$ cat config.mk
export PLATFORM = asap7
export DESIGN_NAME = memory_stage
export DESIGN_NICKNAME = d
export VERILOG_FILES = /design/src/rtl/memory_stage.sv
export SDC_FILE = /design/constraint.sdc
export NUM_CORES = 1
export LEC_CHECK = 0
export BUFFER_PORTS_ARGS = -buffer_cell BUFx2_ASAP7_75t_R
export CAP_MARGIN = 40
export CELL_PAD_IN_SITES_DETAIL_PLACEMENT = 0
export CELL_PAD_IN_SITES_GLOBAL_PLACEMENT = 2
export CORE_AREA = 2.5 2.5 23.6 32.2
export CORNER = BC
export CTS_BUF_LIST = BUFx8_ASAP7_75t_R
export CTS_CLUSTER_DIAMETER = 10
export CTS_CLUSTER_SIZE = 30
export DETAILED_ROUTE_END_ITERATION = 8
export DIE_AREA = 0 0 26.1 34.7
export PLACE_DENSITY = 0.77
export SLEW_MARGIN = 10
export SYNTH_ARGS = -nofsm -noshare
export SYNTH_HDL_FRONTEND = slang
export SYNTH_SLANG_ARGS = --single-unit
export TNS_END_PERCENT = 10
$ cat constraint.sdc
# times in ps, capacitances in fF
create_clock -name clk -period 240 [get_ports clk]
set_input_delay 48 -clock clk [delete_from_list [all_inputs] [get_ports clk]]
set_output_delay 48 -clock clk [all_outputs]
set_load 1 [all_outputs]
$ cat src/rtl/memory_stage.sv
// Memory pipeline stage: passes ALU results through, and runs single-outstanding
// big-endian loads/stores on a doubleword data bus with alignment trapping.
module memory_stage #(
  parameter int unsigned ADDR_WIDTH = 32,
  parameter int unsigned DATA_WIDTH = 64
) (
  input  logic                    clk,
  input  logic                    reset,
  input  logic                    MEM_valid_in,
  input  logic [31:0]             MEM_alures_in,
  input  logic [DATA_WIDTH-1:0]   MEM_valD_in,
  input  logic [1:0]              MEM_op_in,
  input  logic [5:0]              MEM_op3_in,
  input  logic [4:0]              MEM_regD_in,
  input  logic                    MEM_regWrite_in,
  input  logic                    MEM_regWriteDouble_in,
  output logic                    mem_ready,
  output logic                    dmem_req,
  output logic                    dmem_we,
  output logic [ADDR_WIDTH-1:0]   dmem_addr,
  output logic [DATA_WIDTH-1:0]   dmem_wdata,
  output logic [DATA_WIDTH/8-1:0] dmem_bmask,
  input  logic                    dmem_ack,
  input  logic [DATA_WIDTH-1:0]   dmem_rdata,
  output logic                    WB_valid_out,
  output logic [4:0]              WB_regD_out,
  output logic                    WB_regWrite_out,
  output logic                    WB_regWriteDouble_out,
  output logic [DATA_WIDTH-1:0]   WB_data_out,
  output logic                    mem_trap_out
);

  localparam int unsigned MASK_WIDTH = DATA_WIDTH / 8;

  localparam logic [1:0] OP_MEM = 2'b11;
  localparam logic [5:0] OP3_LD   = 6'b000000;
  localparam logic [5:0] OP3_LDUB = 6'b000001;
  localparam logic [5:0] OP3_LDUH = 6'b000010;
  localparam logic [5:0] OP3_LDD  = 6'b000011;
  localparam logic [5:0] OP3_ST   = 6'b000100;
  localparam logic [5:0] OP3_STB  = 6'b000101;
  localparam logic [5:0] OP3_STH  = 6'b000110;
  localparam logic [5:0] OP3_STD  = 6'b000111;
  localparam logic [5:0] OP3_LDSB = 6'b001001;
  localparam logic [5:0] OP3_LDSH = 6'b001010;

  localparam logic [1:0] SZ_BYTE = 2'd0;
  localparam logic [1:0] SZ_HALF = 2'd1;
  localparam logic [1:0] SZ_WORD = 2'd2;
  localparam logic [1:0] SZ_DBL  = 2'd3;

  typedef enum logic [1:0] {IDLE, WAIT, DONE} state_t;

  state_t                  state_q, state_d;
  logic [5:0]              op3_q, op3_d;
  logic [2:0]              off_q, off_d;
  logic [4:0]              rd_q, rd_d;
  logic                    rw_q, rw_d;
  logic [DATA_WIDTH-1:0]   rdata_q, rdata_d;

  logic                    ready_d, req_d, we_d, wb_valid_d, trap_d;
  logic [ADDR_WIDTH-1:0]   addr_d;
  logic [DATA_WIDTH-1:0]   wdata_d, wb_data_d;
  logic [MASK_WIDTH-1:0]   bmask_d;
  logic [4:0]              wb_regd_d;
  logic                    wb_rw_d, wb_rwd_d;

  logic                    dec_known, dec_store, dec_misalign;
  logic [1:0]              dec_size;
  logic [DATA_WIDTH-1:0]   dec_wdata;
  logic [MASK_WIDTH-1:0]   dec_bmask;

  logic [7:0]              byte_v;
  logic [15:0]             half_v;
  logic [31:0]             word_v, load_v;

  // Decode op3 into access size/direction, alignment check and store lanes
  always_comb begin
    dec_known = 1'b1;
    dec_store = 1'b0;
    dec_size  = SZ_WORD;
    case (MEM_op3_in)
      OP3_LD:             dec_size = SZ_WORD;
      OP3_LDUB, OP3_LDSB: dec_size = SZ_BYTE;
      OP3_LDUH, OP3_LDSH: dec_size = SZ_HALF;
      OP3_LDD:            dec_size = SZ_DBL;
      OP3_ST:  begin dec_store = 1'b1; dec_size = SZ_WORD; end
      OP3_STB: begin dec_store = 1'b1; dec_size = SZ_BYTE; end
      OP3_STH: begin dec_store = 1'b1; dec_size = SZ_HALF; end
      OP3_STD: begin dec_store = 1'b1; dec_size = SZ_DBL;  end
      default: dec_known = 1'b0;
    endcase
    case (dec_size)
      SZ_BYTE: begin
        dec_misalign = 1'b0;
        dec_wdata    = DATA_WIDTH'({8{MEM_valD_in[7:0]}});
        dec_bmask    = MASK_WIDTH'(8'h80 >> MEM_alures_in[2:0]);
      end
      SZ_HALF: begin
        dec_misalign = MEM_alures_in[0];
        dec_wdata    = DATA_WIDTH'({4{MEM_valD_in[15:0]}});
        dec_bmask    = MASK_WIDTH'(8'hC0 >> MEM_alures_in[2:0]);
      end
      SZ_WORD: begin
        dec_misalign = |MEM_alures_in[1:0];
        dec_wdata    = DATA_WIDTH'({2{MEM_valD_in[31:0]}});
        dec_bmask    = MASK_WIDTH'(8'hF0 >> MEM_alures_in[2:0]);
      end
      default: begin
        dec_misalign = |MEM_alures_in[2:0];
        dec_wdata    = MEM_valD_in;
        dec_bmask    = '1;
      end
    endcase
  end

  // Big-endian lane extraction: byte k lives at rdata[63-8k -: 8]
  always_comb begin
    byte_v = 8'(rdata_q >> {~off_q, 3'b000});
    half_v = 16'(rdata_q >> {~off_q & 3'b110, 3'b000});
    word_v = 32'(rdata_q >> {~off_q & 3'b100, 3'b000});
    case (op3_q)
      OP3_LDUB: load_v = {24'h0, byte_v};
      OP3_LDSB: load_v = {{24{byte_v[7]}}, byte_v};
      OP3_LDUH: load_v = {16'h0, half_v};
      OP3_LDSH: load_v = {{16{half_v[15]}}, half_v};
      default:  load_v = word_v;
    endcase
  end

  // Next-state and next-output logic
  always_comb begin
    state_d    = state_q;
    req_d      = dmem_req;
    we_d       = dmem_we;
    addr_d     = dmem_addr;
    wdata_d    = dmem_wdata;
    bmask_d    = dmem_bmask;
    wb_valid_d = 1'b0;
    trap_d     = 1'b0;
    wb_regd_d  = WB_regD_out;
    wb_rw_d    = WB_regWrite_out;
    wb_rwd_d   = WB_regWriteDouble_out;
    wb_data_d  = WB_data_out;
    op3_d      = op3_q;
    off_d      = off_q;
    rd_d       = rd_q;
    rw_d       = rw_q;
    rdata_d    = rdata_q;
    case (state_q)
      IDLE: begin
        if (MEM_valid_in) begin
          if (MEM_op_in != OP_MEM || !dec_known) begin
            wb_valid_d = 1'b1;
            wb_regd_d  = MEM_regD_in;
            wb_data_d  = DATA_WIDTH'(MEM_alures_in);
            wb_rw_d    = MEM_regWrite_in && (MEM_op_in != OP_MEM);
            wb_rwd_d   = MEM_regWriteDouble_in && (MEM_op_in != OP_MEM);
          end else if (dec_misalign) begin
            wb_valid_d = 1'b1;
            trap_d     = 1'b1;
            wb_regd_d  = MEM_regD_in;
            wb_data_d  = DATA_WIDTH'(MEM_alures_in);
            wb_rw_d    = 1'b0;
            wb_rwd_d   = 1'b0;
          end else begin
            state_d = WAIT;
            req_d   = 1'b1;
            we_d    = dec_store;
            addr_d  = ADDR_WIDTH'({MEM_alures_in[31:3], 3'b000});
            wdata_d = dec_wdata;
            bmask_d = dec_bmask;
            op3_d   = MEM_op3_in;
            off_d   = MEM_alures_in[2:0];
            rd_d    = MEM_regD_in;
            rw_d    = MEM_regWrite_in && !dec_store;
          end
        end
      end
      WAIT: begin
        if (dmem_ack) begin
          rdata_d = dmem_rdata;
          req_d   = 1'b0;
          we_d    = 1'b0;
          state_d = DONE;
        end
      end
      DONE: begin
        wb_valid_d = 1'b1;
        wb_regd_d  = rd_q;
        wb_rw_d    = rw_q;
        state_d    = IDLE;
        case (op3_q)
          OP3_LDD: begin
            wb_data_d = rdata_q;
            wb_rwd_d  = 1'b1;
          end
          OP3_ST, OP3_STB, OP3_STH, OP3_STD: wb_rwd_d = 1'b0;
          default: begin
            wb_data_d = DATA_WIDTH'(load_v);
            wb_rwd_d  = 1'b0;
          end
        endcase
      end
      default: state_d = IDLE;
    endcase
    ready_d = (state_d == IDLE);
  end

  always_ff @(posedge clk) begin
    if (reset) begin
      state_q <= IDLE;
    end else begin
      state_q <= state_d;
    end
  end

  // Registered outputs and latched transaction fields
  always_ff @(posedge clk) begin
    if (reset) begin
      mem_ready             <= 1'b1;
      dmem_req              <= 1'b0;
      dmem_we               <= 1'b0;
      dmem_addr             <= '0;
      dmem_wdata            <= '0;
      dmem_bmask            <= '0;
      WB_valid_out          <= 1'b0;
      WB_regD_out           <= '0;
      WB_regWrite_out       <= 1'b0;
      WB_regWriteDouble_out <= 1'b0;
      WB_data_out           <= '0;
      mem_trap_out          <= 1'b0;
      op3_q                 <= '0;
      off_q                 <= '0;
      rd_q                  <= '0;
      rw_q                  <= 1'b0;
      rdata_q               <= '0;
    end else begin
      mem_ready             <= ready_d;
      dmem_req              <= req_d;
      dmem_we               <= we_d;
      dmem_addr             <= addr_d;
      dmem_wdata            <= wdata_d;
      dmem_bmask            <= bmask_d;
      WB_valid_out          <= wb_valid_d;
      WB_regD_out           <= wb_regd_d;
      WB_regWrite_out       <= wb_rw_d;
      WB_regWriteDouble_out <= wb_rwd_d;
      WB_data_out           <= wb_data_d;
      mem_trap_out          <= trap_d;
      op3_q                 <= op3_d;
      off_q                 <= off_d;
      rd_q                  <= rd_d;
      rw_q                  <= rw_d;
      rdata_q               <= rdata_d;
    end
  end

endmodule

==> results of run 1 <==
[final timing paths]
kind	start	to	depth (start not counted)	slack, ps
worst max-delay path	off_q[2]$_SDFFE_PP0P_	WB_data_out[28]$_SDFFE_PP0P_	8	1
worst min-delay path	MEM_alures_in[5]	dmem_addr[5]$_SDFFE_PP0P_	2	5
worst max register to register	off_q[2]$_SDFFE_PP0P_	WB_data_out[28]$_SDFFE_PP0P_	8	1
worst min register to register	WB_regD_out[0]$_SDFFE_PP0P_	WB_regD_out[0]$_SDFFE_PP0P_	1	36
[report_power, final]
part / internal, mW / leakage (nW) / switching [mW]
combinational: 0.205 / 115 / 0.221
clock: 0.400 / 4.33 / 0.689
sequential: 1.64 / 42.4 / 0.0177
[layout by cell type (no fill, tap or decap), types with 19 or more instances in the layout]
master,netlist,routed
AOI22x1,29,29
OR3x1,20,19
NAND2x1,136,135
AOI221x1,30,30
DFFHQNx1,258,257
OA211x2,177,177
INVx1,206,206
AO221x1,38,38
BUFx6f,4,35
BUFx2,115,499
AO21x1,165,165
AND3x1,38,37
AOI21x1,78,78
BUFx3,22,69
OAI22x1,35,35
AND2x2,89,88
[worst register-to-register path, stage by stage, from the launching register on]
cell and delay, ps:
DFFHQNx2 54, BUFx10 24, AND2x4 22, AOI211x1 20, OA21x2 27, OAI21x1 9, BUFx6f 18, AO221x1 36
AOI221x1 12
[sequential cells by signal, indices dropped and copies added (netlist names), 2 cells and up]
name         count
dmem_addr       29
dmem_wdata      64
op3_q            6
WB_data_out     64
off_q            3
rd_q             5
WB_regD_out      5
dmem_bmask       8
rdata_q         64
state_q          2
[metrics by stage]
stage                     setup WS (ps)  hold WS (ps)   util  area [sq um]
after global routing              -3.27         0.142  0.397           246
after detailed placement          -7.29          35.2  0.369           229
after floorplan                    4.60          34.0      -           197
after CTS                          5.55         0.483  0.396           245
after global placement            -4.24          35.3  0.369           229
final                             0.975          4.52  0.397           246
[timing repair]
item                                    in CTS  in global routing
endpoints found under the setup margin      11                 24
pin swaps                                    1                  9
resized for setup                            0                  4
gates cloned                                 0                  2
setup buffers                                1                  2
endpoints found under the hold margin      165                  1
hold buffers                               144                  1
[cell families (layout without fill, tap and decap cells)]
kind of cell	count (synthesis)	count (layout)	synth area share
DFF	258	258	0.382
xor gates and xnor gates	2	2	0.00163
other	1	3	0.000222
and+or+nand+nor	325	325	0.149
buffers and inverters	353	841	0.104
AOI/OAI and AO/OA	598	598	0.363
[layout make-up]
cell class,instances,share of cell area
multi-input combinational,925,0.411
sequential,258,0.306
timing repair buffer,606,0.195
inverter,207,0.0371
tap,218,0.0259
clock inverter,11,0.0122
clock buffer,17,0.0121
tie,3,0.000534
[layer usage]
layer  routed length, um  vias to the layer above  part of all wire  track usage
M5                   316                        2             0.045       0.0230
M7                     2                        -           0.00028            0
M6                     0                        2                 0            0
M2                  2550                     9158              0.36        0.184
M3                  3440                      974              0.49        0.186
M4                   752                      208              0.11       0.0367
M1                     -                     6328                 -            -
==> run metrics, run 1 <==
register area share after synthesis=0.382; die height=34.7 um; Chip Width=26.1 um; GRT overflow=0; DP Wirelength=5590 um; Final ANT Viol Nets=0; GPL Wtd Cong=0.603; wire length per cell=3.15 um; Post-synth ARST share=0; largest area contributor in the netlist=DFFHQNx1; number of nets in the layout=2196; Seq. cell area=75.2 sq um; top post-synthesis cells by area=DFFHQNx1 (38%), OA211x2 (10%), AO21x1 (7.3%); root buffer cell=BUFx8; PortBufs=355; CP startpoint kind=flop; synth unique cells=40; maxcap violations=0; vias in the first global route=15300; Final Hold Fails=0; most numerous cell in the Yosys netlist=DFFHQNx1; Final Cycle Share=0.996; pwr dens=12900 nW/um^2; first-pass GRT wire length=9900 um; Yosys reg bits=258; P&R area growth vs syn=24.9%; CTS tree=done; Synth top area share=0.382; syn_area_per_cell=0.128 sq um; # setup viols final=0; area of the multi-input gates=101 sq um; Crit Path Max Fanout=24; total power draw=3.17 mW; post-route insts no fill=2245; CP bufs+invs=2; H-tree depth reported by CTS=1; cts bufs inserted=16; DRC=0; CP required=292 ps; Starting Density=0.318; CTS Buffer Depth=3; Setup Skew=7.18 ps; share of cells above drive strength 1=0.462; largest net degree at the start of global routing=43; n_diodes=0; Core Area=620 sq um; Synth Flop Type=DFFHQNx1; yosys warns=1; Slew HR=0.668; placed cells=2067; critical-path cell list=BUFx10 -> AND2x4 -> AOI211x1 -> OA21x2 -> OAI21x1 -> BUFx6f -> AO221x1 -> AOI221x1; Critical Path Sink Type=flop; Cells after Synth=1537; clock latency on the worst-skew pair=68 ps; top cells by count, synth=DFFHQNx1 (258), INVx1 (206), OA211x2 (177), AO21x1 (165), NAND2x1 (136); setup TNS=0 ps; outcome=finished, final reports clean; Post-Synthesis Cell Area=197 sq um; Max stage delay on crit path=54 ps; total wire length=7060 um; Tot GR Track Use=0.0887; DIE AREA=906 sq um; delay-heaviest family, CP=compound AO/OA/AOI/OAI gates; Via density=7.43; path type of the worst min-delay path=input port to flop; Leak=162 nW; FILL cells=3169; worst slew pin tran=106 ps; clk slew on worst S/H paths=28 ps; io pins=359; RSZ-0062 raised after global routing=yes; Max IR drop VDD=6.55 mV; Starting DRT DRC Count=376; kind of critical path=flop to flop; Max Slew Vio Count=0; Pre-Repair DR Iteration Count=5; Final Critical Period=239 ps; total number of clock tree sinks=258; Slowest cell on crit path=DFFHQNx2; DR vias=16700; FP Rows=109; Fmax=4180 MHz; worst path arrival time=291 ps
(Power assumes the default switching activity.)
==> run 2: changes to the inputs <==
--- a/config.mk
+++ b/config.mk
@@ -11,7 +11,7 @@
 export CELL_PAD_IN_SITES_GLOBAL_PLACEMENT = 2
 export CORE_AREA = 2.5 2.5 23.6 32.2
 export CORNER = BC
-export CTS_BUF_LIST = BUFx8_ASAP7_75t_R
+export CTS_BUF_LIST = BUFx4_ASAP7_75t_R BUFx8_ASAP7_75t_R
 export CTS_CLUSTER_DIAMETER = 10
 export CTS_CLUSTER_SIZE = 30
 export DETAILED_ROUTE_END_ITERATION = 8
==> run metrics, run 2 (synthesis results as in run 1) <==
outcome=finished, final reports clean; clock latency on the worst-skew pair=68 ps (about the same); Crit path depth=8 (unchanged); commonest cells after routing, fill and taps aside=BUFx2 (498), DFFHQNx1 (257), INVx1 (204); DR vias=16600 (-0.29%); CTS Buffer Depth=3 (unchanged); total number of clock tree sinks=258 (unchanged); delay-heaviest family, CP=compound AO/OA/AOI/OAI gates; CP required=292 ps (about the same); DRC=0 (unchanged); Via density=7.41 (-0.25%); Tot GR Track Use=0.0886 (about the same); Gate power share=0.134 (about the same); Final Cycle Share=0.992 (-0.00379); worst path arrival time=290 ps (about the same); Slew HR=0.692 (+0.0245); die height=34.7 um (unchanged); io pins=359 (unchanged); Leak=162 nW (about the same); Core Area=620 sq um (unchanged); kind of critical path=flop to flop; n_diodes=0 (unchanged); setup TNS=0 ps (unchanged); wire length on M3=3440 um (about the same); CP startpoint kind=flop; Chip Width=26.1 um (unchanged); Starting Density=0.318 (unchanged); DP Wirelength=5590 um (unchanged); GPL Wtd Cong=0.603 (unchanged); cts bufs inserted=16 (unchanged); Max Slew Vio Count=0 (unchanged); Post-Place Cell Area=229 sq um (unchanged); Max IR drop VDD=6.55 mV (about the same); Slowest cell on crit path=DFFHQNx2; number of nets in the layout=2195 (-0.046%); worst slew pin tran=98.5 ps (-7.83 ps); wl on M2=2530 um (-0.71%); Starting DRT DRC Count=340 (-9.6%); hold path start=MEM_alures_in[9]; Final Critical Period=238 ps (-0.910 ps); Final ANT Viol Nets=0 (unchanged); DIE AREA=906 sq um (unchanged); Setup Skew=7.63 ps (+0.451 ps); Hold Path Stages=3 (+1); R2R Setup Slk=2 ps (about the same); critical-path cell list=BUFx10 -> AND2x4 -> AOI211x1 -> OA21x2 -> OAI21x1 -> BUFx6f -> AO221x1 -> AOI221x1; H-tree depth reported by CTS=1 (unchanged); # setup viols final=0 (unchanged); total power draw=3.19 mW (+0.47%); Largest regs=WB_data_out (64), dmem_wdata (64), rdata_q (64); Pre-Repair DR Iteration Count=4 (-1); RSZ-0062 raised after global routing=yes; wire length per cell=3.14 um (about the same); maxcap violations=0 (unchanged); launch point of the worst reg-to-reg path=off_q[2]$_SDFFE_PP0P_; Crit Path Max Fanout=24 (unchanged); path type of the worst min-delay path=input port to flop; fin area=246 sq um (about the same); pwr dens=13000 nW/um^2 (+0.46%); reg2reg end=WB_data_out[28]$_SDFFE_PP0P_; first-pass GRT wire length=9900 um (about the same); largest net degree at the start of global routing=43 (unchanged); root buffer cell=BUFx8; Max stage delay on crit path=54 ps (about the same); FP Rows=109 (unchanged); net switching power=0.926 mW (-0.18%); endpoint with the worst hold slack=WB_data_out[9]$_SDFFE_PP0P_; Internal=2.26 mW (+0.74%); GRT overflow=0 (unchanged); PortBufs=355 (unchanged); sequential power share=0.520 (-0.002); WL M4=763 um (+1.5%); Final Hold Fails=0 (unchanged); share of cells above drive strength 1=0.462 (+0.000722); Reg2Reg Depth=8 (unchanged); CTS tree=done; CP bufs+invs=2 (unchanged); vias in the first global route=15300 (-0.059%); switching portion of total power=0.290 (-0.00189); clk slew on worst S/H paths=28 ps (about the same); total wire length=7060 um (about the same); Critical Path Sink Type=flop; Fmax=4200 MHz (+0.38%); P&R area growth vs syn=25.0% (about the same); most common cell after layout, fill and taps aside=BUFx2; Clk network pwr share=0.346 (+0.003)
==> run 2: worst reg2reg max path: stages (launching register included) <==
cell,delay [ps]
DFFHQNx2,54
BUFx10,24
AND2x4,22
AOI211x1,20
OA21x2,27
OAI21x1,9
BUFx6f,19
AO221x1,34
AOI221x1,12
==> run 2: worst max-delay path by stage <==
stage / startpoint / endpoint / slack (ps)
after floorplan: MEM_op3_in[3] / dmem_wdata[32]$_SDFFE_PP0P_ / 5
after global placement: MEM_op3_in[0] / dmem_wdata[27]$_SDFFE_PP0P_ / -4
after detailed placement: MEM_op3_in[3] / rw_q$_SDFFE_PP0P_ / -7
after CTS: off_q[2]$_SDFFE_PP0P_ / WB_data_out[28]$_SDFFE_PP0P_ / 6
after global routing: off_q[2]$_SDFFE_PP0P_ / WB_data_out[22]$_SDFFE_PP0P_ / -3
final: off_q[2]$_SDFFE_PP0P_ / WB_data_out[28]$_SDFFE_PP0P_ / 2
==> run 2: routing by layer <==
layer,vias to the layer above,track usage,share of wire
M1,6326,-,-
M2,9138,0.184,0.36
M3,957,0.186,0.49
M4,202,0.0367,0.11
M5,0,0.0230,0.045
M6,0,0,0
M7,-,0,0
==> run 2: power by group through the flow <==
stage          clock [mW]  combinational, mW  sequential (mW)
2_1_floorplan           0              0.205             1.72
3_3_place_gp            0              0.373             1.72
3_5_place_dp            0              0.374             1.72
4_1_cts              1.12              0.430             1.66
5_1_grt              1.16              0.447             1.66
6_report             1.10              0.426             1.66
==> run 2: what timing repair did <==
action / CTS / global route
setup buffers: 1 / 2
gates cloned: 0 / 2
endpoints found under the setup margin: 10 / 24
hold buffers: 143 / 1
endpoints found under the hold margin: 164 / 1
resized for setup: 0 / 4
pin swaps: 1 / 9
==> run 2: layout make-up <==
type                       instances  area, sq um
inverter                         207         9.11
sequential                       258         75.2
tap                              218         6.36
multi-input combinational        925          101
timing repair buffer             605         47.9
clock inverter                     9         2.90
tie                                3        0.131
fill                            3172          374
clock buffer                      19         3.18
==> run 2: stage by stage <==
step	worst slack, ps	hold WS [ps]	instances	util
finish	1.88	3.33	2244	0.397
global route	-3.21	0.153	2244	0.397
CTS	5.60	0.0147	2239	0.396
detailed placement	-7.29	35.2	2067	0.369
global placement	-4.24	35.3	2067	0.369
floorplan	4.60	34.0	1539	-
